### config.mk
export PLATFORM = asap7
export DESIGN_NAME = cdb_slot_scheduler
export DESIGN_NICKNAME = d
export VERILOG_FILES = /design/src/rtl/cdb_slot_scheduler_pkg.sv /design/src/rtl/cdb_slot_scheduler_rr_multi_sel.sv /design/src/rtl/cdb_slot_scheduler.sv
export SDC_FILE = /design/constraint.sdc
export NUM_CORES = 1
export LEC_CHECK = 0
export BUFFER_PORTS_ARGS = -buffer_cell BUFx4_ASAP7_75t_R
export CAP_MARGIN = 20
export CORE_MARGIN = 2.5
export CORE_UTILIZATION = 60
export CORNER = BC
export DETAILED_ROUTE_END_ITERATION = 8
export MAX_ROUTING_LAYER = M5
export PLACE_DENSITY = 0.91
export SLEW_MARGIN = 20
export SYNTH_ARGS = -nofsm -noshare
export SYNTH_HDL_FRONTEND = slang
export SYNTH_SLANG_ARGS = --single-unit
### constraint.sdc
# times in ps, capacitances in fF
create_clock -name clock -period 1214 [get_ports clock]
set_clock_uncertainty 10 [all_clocks]
set_input_delay 242.8 -clock clock [delete_from_list [all_inputs] [get_ports clock]]
set_output_delay 242.8 -clock clock [all_outputs]
set_load 2 [all_outputs]
### src/rtl/cdb_slot_scheduler_pkg.sv
// Shared CDB sizing, multiplier latency and select-bus type for the CDB slot scheduler,
// the cdb broadcast mux and the multiplier pipeline.
package cdb_slot_scheduler_pkg;

  localparam int CDB_N         = 2;
  localparam int NUM_FU_ALU    = 2;
  localparam int NUM_FU_BRANCH = 1;
  localparam int NUM_FU_MEM    = 2;
  localparam int NUM_FU_SC     = NUM_FU_ALU + NUM_FU_BRANCH + NUM_FU_MEM;
  // Bit 0 of every select word is the multiplier, the rest are single-cycle FUs
  localparam int NUM_FU_TOTAL  = NUM_FU_SC + 1;
  localparam int MULT_LAT      = 4;

  typedef logic [CDB_N-1:0][NUM_FU_TOTAL-1:0] cdb_sel_t;

  function automatic int unsigned rr_advance(input int unsigned idx, input int unsigned width);
    return (idx + 1 >= width) ? 0 : idx + 1;
  endfunction

endpackage

### src/rtl/cdb_slot_scheduler_rr_multi_sel.sv
// Combinational round-robin picker: grants up to `count` requests scanning upward from
// `start` with wrap, and reports which request landed in each output slot.
module cdb_slot_scheduler_rr_multi_sel #(
  parameter int WIDTH = 5,
  parameter int SLOTS = 2,
  parameter int IDX_W = $clog2(WIDTH),
  parameter int CNT_W = $clog2(SLOTS + 1)
) (
  input  logic [WIDTH-1:0]             req,
  input  logic [IDX_W-1:0]             start,
  input  logic [CNT_W-1:0]             count,
  output logic [WIDTH-1:0]             gnt,
  output logic [SLOTS-1:0][WIDTH-1:0]  slot_sel,
  output logic [IDX_W-1:0]             last,
  output logic                         any
);

  logic [CNT_W-1:0] taken;
  logic [IDX_W:0]   idx_wide;
  logic [IDX_W-1:0] idx;

  always_comb begin
    gnt      = '0;
    slot_sel = '0;
    last     = '0;
    any      = 1'b0;
    taken    = '0;
    idx_wide = '0;
    idx      = '0;
    for (int i = 0; i < WIDTH; i++) begin
      idx_wide = {1'b0, start} + (IDX_W+1)'(i);
      if (idx_wide >= (IDX_W+1)'(WIDTH)) begin
        idx_wide = idx_wide - (IDX_W+1)'(WIDTH);
      end
      idx = idx_wide[IDX_W-1:0];
      if (req[idx] && (taken < count)) begin
        gnt[idx] = 1'b1;
        for (int s = 0; s < SLOTS; s++) begin
          if (taken == CNT_W'(s)) begin
            slot_sel[s][idx] = 1'b1;
          end
        end
        last  = idx;
        any   = 1'b1;
        taken = taken + CNT_W'(1);
      end
    end
  end

endmodule

### src/rtl/cdb_slot_scheduler.sv
// Allocates next-cycle CDB slots: multiplier results are reserved MULT_LAT cycles ahead
// and always take slot 0; single-cycle FUs share the remaining slots round-robin.
module cdb_slot_scheduler
  import cdb_slot_scheduler_pkg::*;
#(
  parameter int N        = CDB_N,
  parameter int NUM_REQ  = NUM_FU_SC,
  parameter int MULT_LAT = cdb_slot_scheduler_pkg::MULT_LAT
) (
  input  logic                          clock,
  input  logic                          reset,
  input  logic [NUM_REQ-1:0]            req,
  input  logic                          mult_req,
  input  logic                          flush,
  output logic [NUM_REQ-1:0]            gnt,
  output logic                          mult_gnt,
  output logic [$clog2(N+1)-1:0]        free_slots,
  output logic [N-1:0][NUM_REQ:0]       cdb_sel
);

  localparam int PTR_W = $clog2(NUM_REQ);
  localparam int CNT_W = $clog2(N + 1);
  localparam logic [NUM_REQ:0] MULT_ONEHOT = (NUM_REQ+1)'(1);

  logic [MULT_LAT-1:1]          resv_reg, resv_next;
  logic [PTR_W-1:0]             rr_ptr_reg, rr_ptr_next;
  logic [N-1:0][NUM_REQ:0]      cdb_sel_reg, cdb_sel_next;

  logic                         active;
  logic [CNT_W-1:0]             grant_count;
  logic [N-1:0][NUM_REQ-1:0]    slot_sel;
  logic [PTR_W-1:0]             last_idx;
  logic                         any_gnt;

  // Flush and reset both suppress every grant issued this cycle
  assign active      = reset & ~flush;
  assign free_slots  = reset ? (CNT_W'(N) - CNT_W'(resv_reg[1])) : CNT_W'(N);
  assign grant_count = active ? free_slots : '0;
  assign mult_gnt    = active & mult_req;

  cdb_slot_scheduler_rr_multi_sel #(
    .WIDTH (NUM_REQ),
    .SLOTS (N)
  ) u_sel (
    .req      (req),
    .start    (rr_ptr_reg),
    .count    (grant_count),
    .gnt      (gnt),
    .slot_sel (slot_sel),
    .last     (last_idx),
    .any      (any_gnt)
  );

  always_comb begin
    resv_next = '0;
    for (int k = 1; k < MULT_LAT - 1; k++) begin
      resv_next[k] = resv_reg[k+1];
    end
    resv_next[MULT_LAT-1] = mult_gnt;
  end

  assign rr_ptr_next = any_gnt ? PTR_W'(rr_advance(32'(last_idx), NUM_REQ)) : rr_ptr_reg;

  // A due multiply owns slot 0, pushing single-cycle grants up by one slot
  genvar gi;
  for (gi = 0; gi < N; gi++) begin : g_slot
    if (gi == 0) begin : g_first
      assign cdb_sel_next[gi] = !active    ? '0 :
                                resv_reg[1] ? MULT_ONEHOT : {slot_sel[gi], 1'b0};
    end else begin : g_rest
      assign cdb_sel_next[gi] = !active    ? '0 :
                                resv_reg[1] ? {slot_sel[gi-1], 1'b0} : {slot_sel[gi], 1'b0};
    end
  end

  always_ff @(posedge clock) begin
    if (!reset) begin
      resv_reg    <= '0;
      rr_ptr_reg  <= '0;
      cdb_sel_reg <= '0;
    end else begin
      resv_reg    <= flush ? '0 : resv_next;
      rr_ptr_reg  <= rr_ptr_next;
      cdb_sel_reg <= cdb_sel_next;
    end
  end

  assign cdb_sel = cdb_sel_reg;

endmodule

# After elaboration in Yosys (flattened, before gate mapping)
# Cells that the tools add are included.
# word_totals
wordCells,137
output_inout_bits,20
register_bits,18
in_bits,9
# classes
magnitude_cmp,21
n_eq_ne,4
add_sub_neg,14
reduce_logical,17
n_mux,61
n_bitwise,15
# ops
op,count
2-to-1 mux 5 bit,13
OR 5 bit,10
2-to-1 mux 10 bit,4
2-to-1 mux 3 bit,11
>= comparator 4 x 3 -> 1 bit (second input constant),5
less-than comparator 3 x 4 -> 1 bit (second input constant),5
2-to-1 mux 1 bit,17
binary-select mux 1 bit (select 3 bit),5
demux 1 bit (select 3 bit),5
>= comparator 3 x 1 -> 1 bit (second input constant),5
subtractor 3 bit (second input constant),5
logical AND 1 bit,10
2-to-1 mux 2 bit,5
adder 3 x 1 -> 4 bit (second input constant),2
adder 3 x 2 -> 4 bit (second input constant),2
logical NOT 2 bit,4
== test 2 x 1 -> 1 bit (second input constant),3
less-than comparator 2 bit,3
2-to-1 mux 6 bit,1
adder 2 x 1 -> 2 bit (second input constant),2
adder 3 x 3 -> 4 bit (second input constant),1
>= comparator 3 bit (second input constant),1
inverter 1 bit,3
OR reduction 3 bit,1
other kinds (8),9

# Depth between registers and ports, before layout
# Gate-level depths: netlist of run 1.
# logic_depth
depth_word,21
depth_mapped,18
mapped_depth_nobuf,15

# By module
# A second synthesis of run 1 with hierarchy kept.
# hier_totals
hier_cells,318
area_unflattened_um2,35.021
# by_module_without_submodules
mod,seq_area_each_um2,cells_each,area_each_um2,n_inst
cdb_slot_scheduler_rr_multi_sel,0.000,237,24.932,1
cdb_slot_scheduler,4.957,81,10.089,1

# Worst setup path before layout of run 1
# OpenSTA, ideal clock, no wires.
# synth_timing
path_type,input -> output
startpoint,in reset
endpoint,out gnt[0]
arrival_ps,610.7
slack_ps,350.5
cell_stages,15
cell_sequence,BUFx2 > NAND2x1 > NOR3x1 > AOI221x1 > AO21x1 > AND2x2 > INVx1 > FAx1 > INVx1 > AND3x1 > AO21x2 > BUFx2 > AND2x2 > OR4x1 > AO21x1
# synth_via
elab_chain_cells,17
elab_cells_between_ends,29
classes_between,add/sub: 3; order compare: 5; mux: 11; bitwise: 5; reduce/logical: 5
# synth_lines
item,line,rtl
start: declaration,cdb_slot_scheduler.sv:11,"input logic reset,"
2-to-1 mux 2 bit / bitwise AND 1 bit (equally long branches),"cdb_slot_scheduler.sv:37, cdb_slot_scheduler.sv:36",
2-to-1 mux 2 bit (*),cdb_slot_scheduler.sv:38,assign grant_count = active ? free_slots : '0;
less-than comparator 1 x 2 -> 1 bit,cdb_slot_scheduler_rr_multi_sel.sv:36,if (req[idx] && (taken < count)) begin
logical AND 1 bit,cdb_slot_scheduler_rr_multi_sel.sv:36,
2-to-1 mux 1 bit,cdb_slot_scheduler_rr_multi_sel.sv:36,
less-than comparator 1 x 2 -> 1 bit,cdb_slot_scheduler_rr_multi_sel.sv:36,
logical AND 1 bit,cdb_slot_scheduler_rr_multi_sel.sv:36,
2-to-1 mux 2 bit,cdb_slot_scheduler_rr_multi_sel.sv:36,
less-than comparator 2 bit,cdb_slot_scheduler_rr_multi_sel.sv:36,
logical AND 1 bit,cdb_slot_scheduler_rr_multi_sel.sv:36,
2-to-1 mux 2 bit,cdb_slot_scheduler_rr_multi_sel.sv:36,
less-than comparator 2 bit,cdb_slot_scheduler_rr_multi_sel.sv:36,
logical AND 1 bit,cdb_slot_scheduler_rr_multi_sel.sv:36,
2-to-1 mux 2 bit,cdb_slot_scheduler_rr_multi_sel.sv:36,
less-than comparator 2 bit,cdb_slot_scheduler_rr_multi_sel.sv:36,
logical AND 1 bit,cdb_slot_scheduler_rr_multi_sel.sv:36,
2-to-1 mux 5 bit (*),cdb_slot_scheduler_rr_multi_sel.sv:36,
end: declaration,cdb_slot_scheduler.sv:15,"output logic [NUM_REQ-1:0] gnt,"
# Every way passes the cells marked *; elsewhere a longest branch is shown, timed or not.

# Worst setup path after layout of run 1
# layout_timing
startpoint,in flush
endpoint,out gnt[0]
# layout_via
elab_chain_cells,18
elab_cells_between_ends,29
classes_between,add/sub: 3; order compare: 5; mux: 10; bitwise: 6; reduce/logical: 5
# layout_lines
item,line,rtl
start: declaration,cdb_slot_scheduler.sv:14,"input logic flush,"
inverter 1 bit (*),cdb_slot_scheduler.sv:36,assign active = reset & ~flush;
bitwise AND 1 bit (*),cdb_slot_scheduler.sv:36,
2-to-1 mux 2 bit (*),cdb_slot_scheduler.sv:38,
less-than comparator 1 x 2 -> 1 bit,cdb_slot_scheduler_rr_multi_sel.sv:36,
logical AND 1 bit,cdb_slot_scheduler_rr_multi_sel.sv:36,
2-to-1 mux 1 bit,cdb_slot_scheduler_rr_multi_sel.sv:36,
less-than comparator 1 x 2 -> 1 bit,cdb_slot_scheduler_rr_multi_sel.sv:36,
logical AND 1 bit,cdb_slot_scheduler_rr_multi_sel.sv:36,
[2 not listed],--,
logical AND 1 bit,cdb_slot_scheduler_rr_multi_sel.sv:36,
2-to-1 mux 2 bit,cdb_slot_scheduler_rr_multi_sel.sv:36,
less-than comparator 2 bit,cdb_slot_scheduler_rr_multi_sel.sv:36,
logical AND 1 bit,cdb_slot_scheduler_rr_multi_sel.sv:36,
2-to-1 mux 2 bit,cdb_slot_scheduler_rr_multi_sel.sv:36,
less-than comparator 2 bit,cdb_slot_scheduler_rr_multi_sel.sv:36,
logical AND 1 bit,cdb_slot_scheduler_rr_multi_sel.sv:36,
2-to-1 mux 5 bit (*),cdb_slot_scheduler_rr_multi_sel.sv:36,
# Marked as above.

==> impl_metrics.csv, run 1 <==
group,metric,value,unit
placement,portBuffers,27,
final_layout,largest_reg_flops,11,
floorplanning,core-area,48.1,um2
drt,vias,2823,
critical_path,slowest_stage,"FAx1",
critical_path,rr_endpoint,"rr_ptr_reg[1]$_SDFFE_PN0P_",
critical_path,critPathMostFrequentCell,"INVx1",
critical_path,setup.worst_path.end_class,"primary output",
drt,routed_wl,757,um
synthesis,synthArstFlopShare,0,
critical_path,crit_type,"in2out",
sta,timing.final.crit_share,0.758,
clock_tree,ctsHoldBuffers,0,
global_route,grt_pass1_wl,1.19,mm
clock_tree,h-tree-depth,1,
global_route,grt_usage,0.0769,
drt,drt-initial-drc-count,145,
floorplanning,die_h,12.2,um
placement,placed_cell_area,33.5,um2
power_and_ir_drop,peakVddDrop,0.00125,V
floorplanning,ios,29,
outcome,status,"finished clean",
sta,fmax,1.09,GHz
synthesis,ys_ff_latch,17,
sta,rsz0062_at_grt,"false",
synthesis,seq_area_frac_synth,0.159,
clock_tree,post_cts_resized,0,
critical_path,crit_required,961,ps
synthesis,syn_area,31.1,um2
critical_path,r2r_cells,15,
floorplanning,die_x,12.2,um
synthesis,synth_compound_area_frac,0.414,
synthesis,synthDistinctLibCells,44,
placement,place_ws,304,ps
worst_hold_path,hold_path.startpoint,"resv_reg[2]$_SDFF_PP0_",
drt,vias_per_cell,8.43,
global_route,grt-ovfl-total,0,
drt,drcViolationCount,0,
clock_tree,cts_setup_buffers,0,
clock_tree,cts-root-buf,"BUFx2",
critical_path,crit-reg2reg-launch,"rr_ptr_reg[0]$_SDFFE_PN0P_",
critical_path,cp_max_fo,16,
final_layout,fin_nets,296,
clock_tree,cts_tree,"built",
synthesis,syn-instance-count,273,
sta,slew_headroom,0.560,
final_layout,area_delta_synth_final,9.24,%
clock_tree,clk_latency,34,ps
synthesis,synth_xor_area_frac,0.0108,
global_route,grt_pass1_vias,2355,
job,drv_cap,0,
power_and_ir_drop,powerDensity,6800,mW/mm2
synthesis,synth_flop_cell,"DFFHQNx1",
final_layout,fin_area,34.0,um2
power_and_ir_drop,p_leak,23.3,nW
drt,wl_per_cell,2.26,um
critical_path,cpPeakStageDelay,70,ps
floorplanning,fp.dieArea,149,um2
sta,hold_viol,0,
synthesis,synth_area_per_cell,0.114,um2
floorplanning,start_util,0.646,
worst_hold_path,min_path_type,"reg2reg",
clock_tree,clk_pin_slew,24,ps
placement,place.gp.congestion,0.616,
drt,ant_nets,0,
placement,dp_cells,331,
worst_hold_path,holdPathStages,1,
critical_path,r2r_slack,605,ps
floorplanning,rows,25,
synthesis,synth_comb_area_leader,"compound AO/OA/AOI/OAI gates",
clock_tree,numCtsBuffers,3,
power_and_ir_drop,total_power,231,uW
synthesis,yosys.area_share.simple,0.308,
critical_path,cp_cell_sequence,"BUFx4 > INVx1 > NAND2x1 > NOR3x1 > AOI221x1 > AO21x1 > AND2x2 > INVx1 > FAx1 > INVx1 > AND3x1 > AO21x2 > AND2x2 > OR4x1 > AO21x1 > BUFx4",
drt,drt_pass1_iterations,4,
final_layout,n_antenna_cell,0,
sta,worst_slack,294,ps
synthesis,synth_fp_nets,283,
final_layout,n_fill_cell,248,
global_route,grt_max_degree,23,
sta,final.setup.tns,0,ps
final_layout,layoutNonFillerInstCount,335,
synthesis,yosys.area_share.adder,0.0108,
sta,setup_viol,0,
critical_path,start_kind,"input pin",
clock_tree,clockBufferDepth,2,
final_layout,drive_gt1_frac,0.393,
sta,slew_viol_final,0,
critical_path,critPathArrivalTime,667,ps
synthesis,yosys_warnings,1,
clock_tree,clock_sinks,17,
sta,tightest_slew,141,ps
worst_hold_path,min_to,"resv_reg[1]$_SDFF_PP0_",
placement,post-dp-hpwl,577,um
sta,fin_crit,920,ps
-- logic make-up (layout without fill, tap and decap cells) --
group / after synthesis / count (layout)
AOI/OAI and AO/OA: 106 / 106
and+or+nand+nor: 102 / 102
buffers and inverters: 43 / 55
DFF: 17 / 17
adders and majority gates: 2 / 2
xor gates and xnor gates: 2 / 2
other: 1 / 1
-- cell usage after synthesis (2+ instances only) --
cell      instances  area, um2
NOR2x1           10      0.875
AOI211x1          4      0.700
OAI22x1           2      0.292
OR3x1             9      0.787
BUFx6f            5      0.729
OA21x2           20       2.04
AOI221x1          3      0.612
OR2x2             4      0.350
DFFHQNx1         17       4.96
AND4x1            2      0.204
AO22x1            3      0.394
NAND2x1          10      0.875
AND2x2           34       2.97
AO211x2           2      0.467
AO21x1           26       2.27
NOR3x1            2      0.321
OR4x1             7      0.714
OA211x2           9       1.05
OAI21x1           2      0.233
INVx1            21      0.919
AOI21x1           4      0.467
AO221x1          13       1.90
AO32x1           12       1.40
AND3x1           17       1.49
OR5x1             4      0.467
BUFx2            13      0.948
-- layout make-up --
type | instances | area [um2] | share of cell area
Inverter | 24 | 1.20 | 0.0352
Tie cell | 1 | 0.0437 | 0.00129
Sequential cell | 17 | 4.96 | 0.146
Multi-Input combinational cell | 212 | 23.1 | 0.680
Timing Repair Buffer | 27 | 2.76 | 0.0812
Clock buffer | 4 | 0.452 | 0.0133
Tap cell | 50 | 1.46 | 0.0429
-- cell usage in the layout (no fill, tap or decap), drive strengths merged, types with 2 or more instances in the layout --
master / n
AND2: 34
BUF: 31
AO21: 27
INV: 24
OA21: 20
AND3: 18
DFFHQN: 17
AO221: 13
AO32: 12
NOR2: 11
NAND2: 10
OR3: 9
OA211: 9
OR4: 7
AOI211: 4
AOI21: 4
OR5: 4
OR2: 4
AO22: 4
AOI221: 3
NOR3: 2
AND4: 2
OAI21: 2
OAI22: 2
AO211: 2
-- worst max-delay path, delay by kind of cell --
kind                       cells  cell delay [ps]
and+or+nand+nor                6              137
AOI/OAI and AO/OA              4              129
buffers and inverters          5               83
adders and majority gates      1               70
-- worst max-delay path by stage --
stage / from / end / slack, ps / cells past startpoint
2_1_floorplan: reset / gnt[0] / 350 / 15
3_3_place_gp: flush / gnt[0] / 310 / 16
3_5_place_dp: flush / gnt[0] / 304 / 16
4_1_cts: flush / gnt[0] / 302 / 16
5_1_grt: flush / gnt[0] / 281 / 15
6_report: flush / gnt[0] / 294 / 16
-- layer usage --
| metal | GRT usage | wire length [um] | vias up |
|---|---|---|---|
| M1 | - | - | 1044 |
| M2 | 0.137 | 251 | 1479 |
| M3 | 0.112 | 361 | 264 |
| M4 | 0.0141 | 108 | 36 |
| M5 | 0.0236 | 36 | 0 |
| M6 | - | 0 | 0 |
| M7 | - | 0 | - |
-- metrics by stage --
stage                     hold WS, ps  utilization
after floorplan                  22.8            -
after global placement           23.5        0.696
after detailed placement         23.9        0.696
after CTS                        24.3        0.706
after global routing             26.1        0.706
final                            24.5        0.706
-- power breakdown --
group / internal, mW / leakage [nW] / switching, mW
Sequential: 0.0278 / 2.79 / 0.0114
Combinational: 0.0801 / 20.2 / 0.0952
Clock: 0.00891 / 0.359 / 0.00752
Total: 0.117 / 23.3 / 0.114
No activity file was read; power rests on OpenSTA's default activity.
==> run 2: changes to the inputs <==
--- a/config.mk
+++ b/config.mk
@@ -8,11 +8,11 @@
 export BUFFER_PORTS_ARGS = -buffer_cell BUFx4_ASAP7_75t_R
 export CAP_MARGIN = 20
 export CORE_MARGIN = 2.5
-export CORE_UTILIZATION = 60
+export CORE_UTILIZATION = 54
 export CORNER = BC
 export DETAILED_ROUTE_END_ITERATION = 8
 export MAX_ROUTING_LAYER = M5
-export PLACE_DENSITY = 0.91
+export PLACE_DENSITY = 0.87
 export SLEW_MARGIN = 20
 export SYNTH_ARGS = -nofsm -noshare
 export SYNTH_HDL_FRONTEND = slang
==> constraint.sdc (replaced) <==
# times in ps, capacitances in fF
create_clock -name clock -period 790 [get_ports clock]
set_clock_uncertainty 10 [all_clocks]
set_input_delay 158 -clock clock [delete_from_list [all_inputs] [get_ports clock]]
set_output_delay 158 -clock clock [all_outputs]
set_load 2 [all_outputs]
==> impl_metrics.csv, run 2 (synthesis gave the netlist of run 1 again) <==
group,metric,value,unit
outcome,status,"finished clean",
critical_path,crit_family,"simple AND/OR/NAND/NOR gates",
clock_tree,clock_sinks,17,
power_and_ir_drop,combPwrFrac,0.787,
drt,ant_nets,0,
power_and_ir_drop,power.share.switching,0.492,
global_route,grt_usage,0.0721,
placement,place.gp.congestion,0.613,
final_layout,seq_area,4.96,um2
floorplanning,fp.dieArea,158,um2
floorplanning,rows,27,
critical_path,setup.worst_path.end_class,"primary output",
drt,drt-initial-drc-count,122,
critical_path,critPathMostFrequentCell,"INVx1",
critical_path,cpPeakStageDelay,71,ps
drt,wl_per_cell,2.22,um
global_route,grt_pass1_vias,2407,
power_and_ir_drop,total_power,357,uW
global_route,grt-ovfl-total,0,
final_layout,n_fill_cell,312,
clock_tree,h-tree-depth,1,
drt,routed_wl,761,um
sta,final.setup.tns,0,ps
sta,rsz0062_at_grt,"false",
sta,setup_viol,0,
power_and_ir_drop,peakVddDrop,0.00197,V
global_route,grt_max_degree,21,
placement,portBuffers,27,
power_and_ir_drop,p_leak,23.8,nW
final_layout,fin_area,34.4,um2
drt,drt_pass1_iterations,4,
sta,fin_crit,751,ps
critical_path,cp_cell_sequence,"BUFx4 > INVx1 > NAND2x1 > NOR3x1 > AOI221x1 > AO21x1 > AND2x2 > INVx1 > FAx1 > INVx1 > AND3x1 > AO21x2 > AND2x2 > OR4x1 > AO21x1 > BUFx4",
clock_tree,post_cts_resized,0,
sta,slew_headroom,0.691,
power_and_ir_drop,powerDensity,10400,mW/mm2
clock_tree,cts_setup_buffers,0,
final_layout,area_delta_synth_final,10.7,%
clock_tree,ctsHoldBuffers,0,
drt,vias_per_cell,8.26,
sta,holdWs,24.6,ps
drt,wl_m4,118,um
global_route,grt_pass1_wl,1.20,mm
clock_tree,cts-root-buf,"BUFx2",
sta,timing.final.crit_share,0.950,
clock_tree,cts_tree,"built",
sta,slew_viol_final,0,
floorplanning,die_x,12.6,um
final_layout,drive_gt1_frac,0.401,
drt,wl_m2,262,um
critical_path,crit_required,622,ps
final_layout,layout_commonest_cell,"AND2x2",
floorplanning,ios,29,
critical_path,crit_type,"in2out",
sta,hold_viol,0,
sta,fmax,1.33,GHz
worst_hold_path,min_path_type,"reg2reg",
drt,m3RoutedLength,356,um
placement,dp_cells,339,
final_layout,fin_nets,300,
power_and_ir_drop,power_frac_seq,0.144,
floorplanning,die_h,12.6,um
final_layout,largest_reg_flops,11,
power_and_ir_drop,switching_power,176,uW
clock_tree,numCtsBuffers,3,
clock_tree,clk_pin_slew,23,ps
power_and_ir_drop,p_int,182,uW
final_layout,layoutNonFillerInstCount,343,
clock_tree,clockBufferDepth,2,
final_layout,n_antenna_cell,0,
critical_path,cp_max_fo,16,
job,drv_cap,0,
final_layout,final_cell_mix,"34 x AND2x2, 27 x BUFx4, 26 x AO21x1",
drt,drcViolationCount,0,
placement,placed_cell_area,34.0,um2
drt,vias,2832,
critical_path,start_kind,"input pin",
clock_tree,clk_latency,34,ps
critical_path,critPathArrivalTime,583,ps
critical_path,slowest_stage,"FAx1",
power_and_ir_drop,power_frac_clock,0.069,
critical_path,cp.buffers_inverters,5,
floorplanning,core-area,54.7,um2
sta,tightest_slew,98.8,ps
final_layout,multi_input_area,23.1,um2
floorplanning,start_util,0.568,
placement,post-dp-hpwl,592,um
-- run 2: worst paths after layout --
kind                               from                    endpoint  slack [ps]  cells past startpoint
max                               flush                      gnt[0]          39                     16
min              resv_reg[2]$_SDFF_PP0_      resv_reg[1]$_SDFF_PP0_          25                      1
min reg2reg      resv_reg[2]$_SDFF_PP0_      resv_reg[1]$_SDFF_PP0_          25                      1
max reg2reg  rr_ptr_reg[2]$_SDFFE_PN0P_  rr_ptr_reg[1]$_SDFFE_PN0P_         229                     15
-- run 2: per-stage QoR --
step,utilization,setup WS [ps]
3_3_place_gp,0.621,54.5
3_5_place_dp,0.621,48.1
4_1_cts,0.629,45.7
6_report,0.629,39.2
2_1_floorplan,-,96.1
5_1_grt,0.629,24.3
-- run 2: final cells by class --
class	instances	area share
tie	1	0.00127
timing repair buffer	31	0.0902
multi-input combinational	212	0.671
tap	54	0.0457
inverter	24	0.0347
clock buffer	4	0.0131
sequential	17	0.144
-- run 2: metal layers --
| layer | track usage | vias to the layer above | part of all wire |
|---|---|---|---|
| M4 | 0.0133 | 28 | 0.16 |
| M3 | 0.107 | 278 | 0.47 |
| M7 | - | - | 0 |
| M1 | - | 1052 | - |
| M5 | 0.0155 | 0 | 0.030 |
| M2 | 0.132 | 1474 | 0.34 |
| M6 | - | 0 | 0 |
-- run 2: power groups by stage --
stage                     sequential [mW]  combinational, mW  clock (mW)
after global placement             0.0526              0.274           0
after floorplan                    0.0470              0.253           0
final                              0.0515              0.281      0.0246
after detailed placement           0.0528              0.277           0
after CTS                          0.0514              0.278      0.0242
after global routing               0.0521              0.290      0.0254
==> run 3: changes to the inputs <==
--- a/config.mk
+++ b/config.mk
@@ -8,11 +8,11 @@
 export BUFFER_PORTS_ARGS = -buffer_cell BUFx4_ASAP7_75t_R
 export CAP_MARGIN = 20
 export CORE_MARGIN = 2.5
-export CORE_UTILIZATION = 54
+export CORE_UTILIZATION = 45
 export CORNER = BC
 export DETAILED_ROUTE_END_ITERATION = 8
 export MAX_ROUTING_LAYER = M5
-export PLACE_DENSITY = 0.87
+export PLACE_DENSITY = 0.76
 export SLEW_MARGIN = 20
 export SYNTH_ARGS = -nofsm -noshare
 export SYNTH_HDL_FRONTEND = slang
==> impl_metrics.csv, run 3 (synthesis gave the netlist of run 1 again) <==
group,metric,value,unit
sta,tightest_slew,131,ps
clock_tree,cts_setup_buffers,0,
clock_tree,clock_sinks,17,
clock_tree,clk_pin_slew,24,ps
floorplanning,die_x,13.3,um
sta,final.setup.tns,0,ps
sta,timing.final.crit_share,0.951,
power_and_ir_drop,p_int,174,uW
global_route,grtUsagem2,0.116,
clock_tree,cts-root-buf,"BUFx2",
floorplanning,ios,29,
placement,post-dp-hpwl,581,um
sta,slew_viol_final,0,
clock_tree,numCtsBuffers,3,
global_route,grt_usage,0.0635,
final_layout,final_cell_mix,"34 x AND2x2, 27 x BUFx4, 26 x AO21x1",
worst_hold_path,min_path_type,"reg2reg",
critical_path,critPathArrivalTime,584,ps
sta,fin_crit,751,ps
global_route,top_usage_layer,"M2",
final_layout,area_delta_synth_final,10.5,%
global_route,use_m3,0.0944,
global_route,grt_pass1_vias,2339,
power_and_ir_drop,switching_power,174,uW
drt,ant_nets,0,
critical_path,slowest_stage,"FAx1",
global_route,use_m4,0.0155,
floorplanning,rows,30,
final_layout,layout_commonest_cell,"AND2x2",
placement,place.gp.congestion,0.636,
critical_path,setup.worst_path.end_class,"primary output",
power_and_ir_drop,power.share.switching,0.500,
final_layout,fin_nets,299,
power_and_ir_drop,power_frac_clock,0.050,
sta,rsz0062_at_grt,"false",
job,drv_cap,0,
floorplanning,fp.dieArea,177,um2
power_and_ir_drop,peakVddDrop,0.00185,V
floorplanning,core-area,66.9,um2
final_layout,drive_gt1_frac,0.399,
drt,m3RoutedLength,351,um
global_route,grt_pass1_wl,1.18,mm
drt,vias,2751,
floorplanning,start_util,0.464,
sta,hold_viol,0,
clock_tree,clk_latency,34,ps
drt,wl_per_cell,2.15,um
sta,setup_viol,0,
drt,drcViolationCount,0,
critical_path,start_kind,"input pin",
power_and_ir_drop,power_frac_seq,0.153,
final_layout,n_antenna_cell,0,
critical_path,cp_max_fo,16,
clock_tree,post_cts_resized,0,
drt,drt_pass1_iterations,4,
floorplanning,die_h,13.3,um
clock_tree,cts_tree,"built",
power_and_ir_drop,powerDensity,10100,mW/mm2
clock_tree,clockBufferDepth,2,
placement,portBuffers,27,
global_route,grt-ovfl-total,0,
critical_path,cpPeakStageDelay,76,ps
critical_path,cp_cell_sequence,"BUFx4 > INVx1 > NAND2x1 > NOR3x1 > AOI221x1 > NOR2x1 > INVx2 > FAx1 > INVx1 > AND3x1 > AO21x2 > AND2x2 > OR4x1 > AO21x1 > BUFx4",
sta,holdWs,23.8,ps
critical_path,crit_type,"in2out",
final_layout,largest_reg_flops,11,
power_and_ir_drop,p_leak,23.5,nW
critical_path,crit_required,622,ps
clock_tree,ctsHoldBuffers,0,
drt,drt-initial-drc-count,152,
drt,wl_m4,106,um
sta,fmax,1.33,GHz
clock_tree,h-tree-depth,1,
drt,wl_m2,272,um
power_and_ir_drop,combPwrFrac,0.797,
drt,vias_per_cell,7.91,
outcome,status,"finished clean",
sta,slew_headroom,0.592,
global_route,grt_max_degree,22,
drt,routed_wl,748,um
-- run 3: path summary, 6_finish.rpt --
kind                              start                          to  slack, ps  cells past startpoint
max                               flush                      gnt[0]         39                     15
min              resv_reg[3]$_SDFF_PP0_      resv_reg[2]$_SDFF_PP0_         24                      1
max reg2reg  rr_ptr_reg[0]$_SDFFE_PN0P_  rr_ptr_reg[1]$_SDFFE_PN0P_        232                     16
min reg2reg      resv_reg[3]$_SDFF_PP0_      resv_reg[2]$_SDFF_PP0_         24                      1
-- run 3: per-layer routing --
metal  share of wire  up-vias
M2              0.36     1432
M6                 0        0
M3              0.47      251
M1                 -     1051
M7                 0        -
M4              0.14       17
M5             0.024        0
-- run 3: cell type report --
type	instances	area (um2)
Fill cell	360	32.6
Multi-Input combinational cell	212	23.1
Sequential cell	17	4.96
Timing Repair Buffer	30	3.02
Tap cell	60	1.75
Inverter	24	1.20
Clock buffer	4	0.292
Tie cell	1	0.0437
-- run 3: power groups by stage --
stage	clock, mW	sequential [mW]	combinational (mW)
finish	0.0175	0.0533	0.277
CTS	0.0177	0.0531	0.275
detailed placement	0	0.0546	0.275
global route	0.0186	0.0537	0.288
global placement	0	0.0545	0.274
floorplan	0	0.0470	0.253
-- run 3: stage by stage --
step                       util  instances  worst slack (ps)  total power, mW  area, um2
after detailed placement  0.509        344              47.2            0.329       34.1
after floorplan               -        273              96.1            0.300       31.1
after CTS                 0.513        348              46.7            0.346       34.4
after global routing      0.513        348              24.7            0.360       34.4
after global placement    0.509        344              50.4            0.328       34.1
final                     0.513        348              38.5            0.348       34.4
-- run 3: critical path, delay by kind of cell --
kind,cells,cell delay (ps)
simple gates,6,162
fa+ha+maj,1,76
compound gates,3,86
buf+inv,5,95
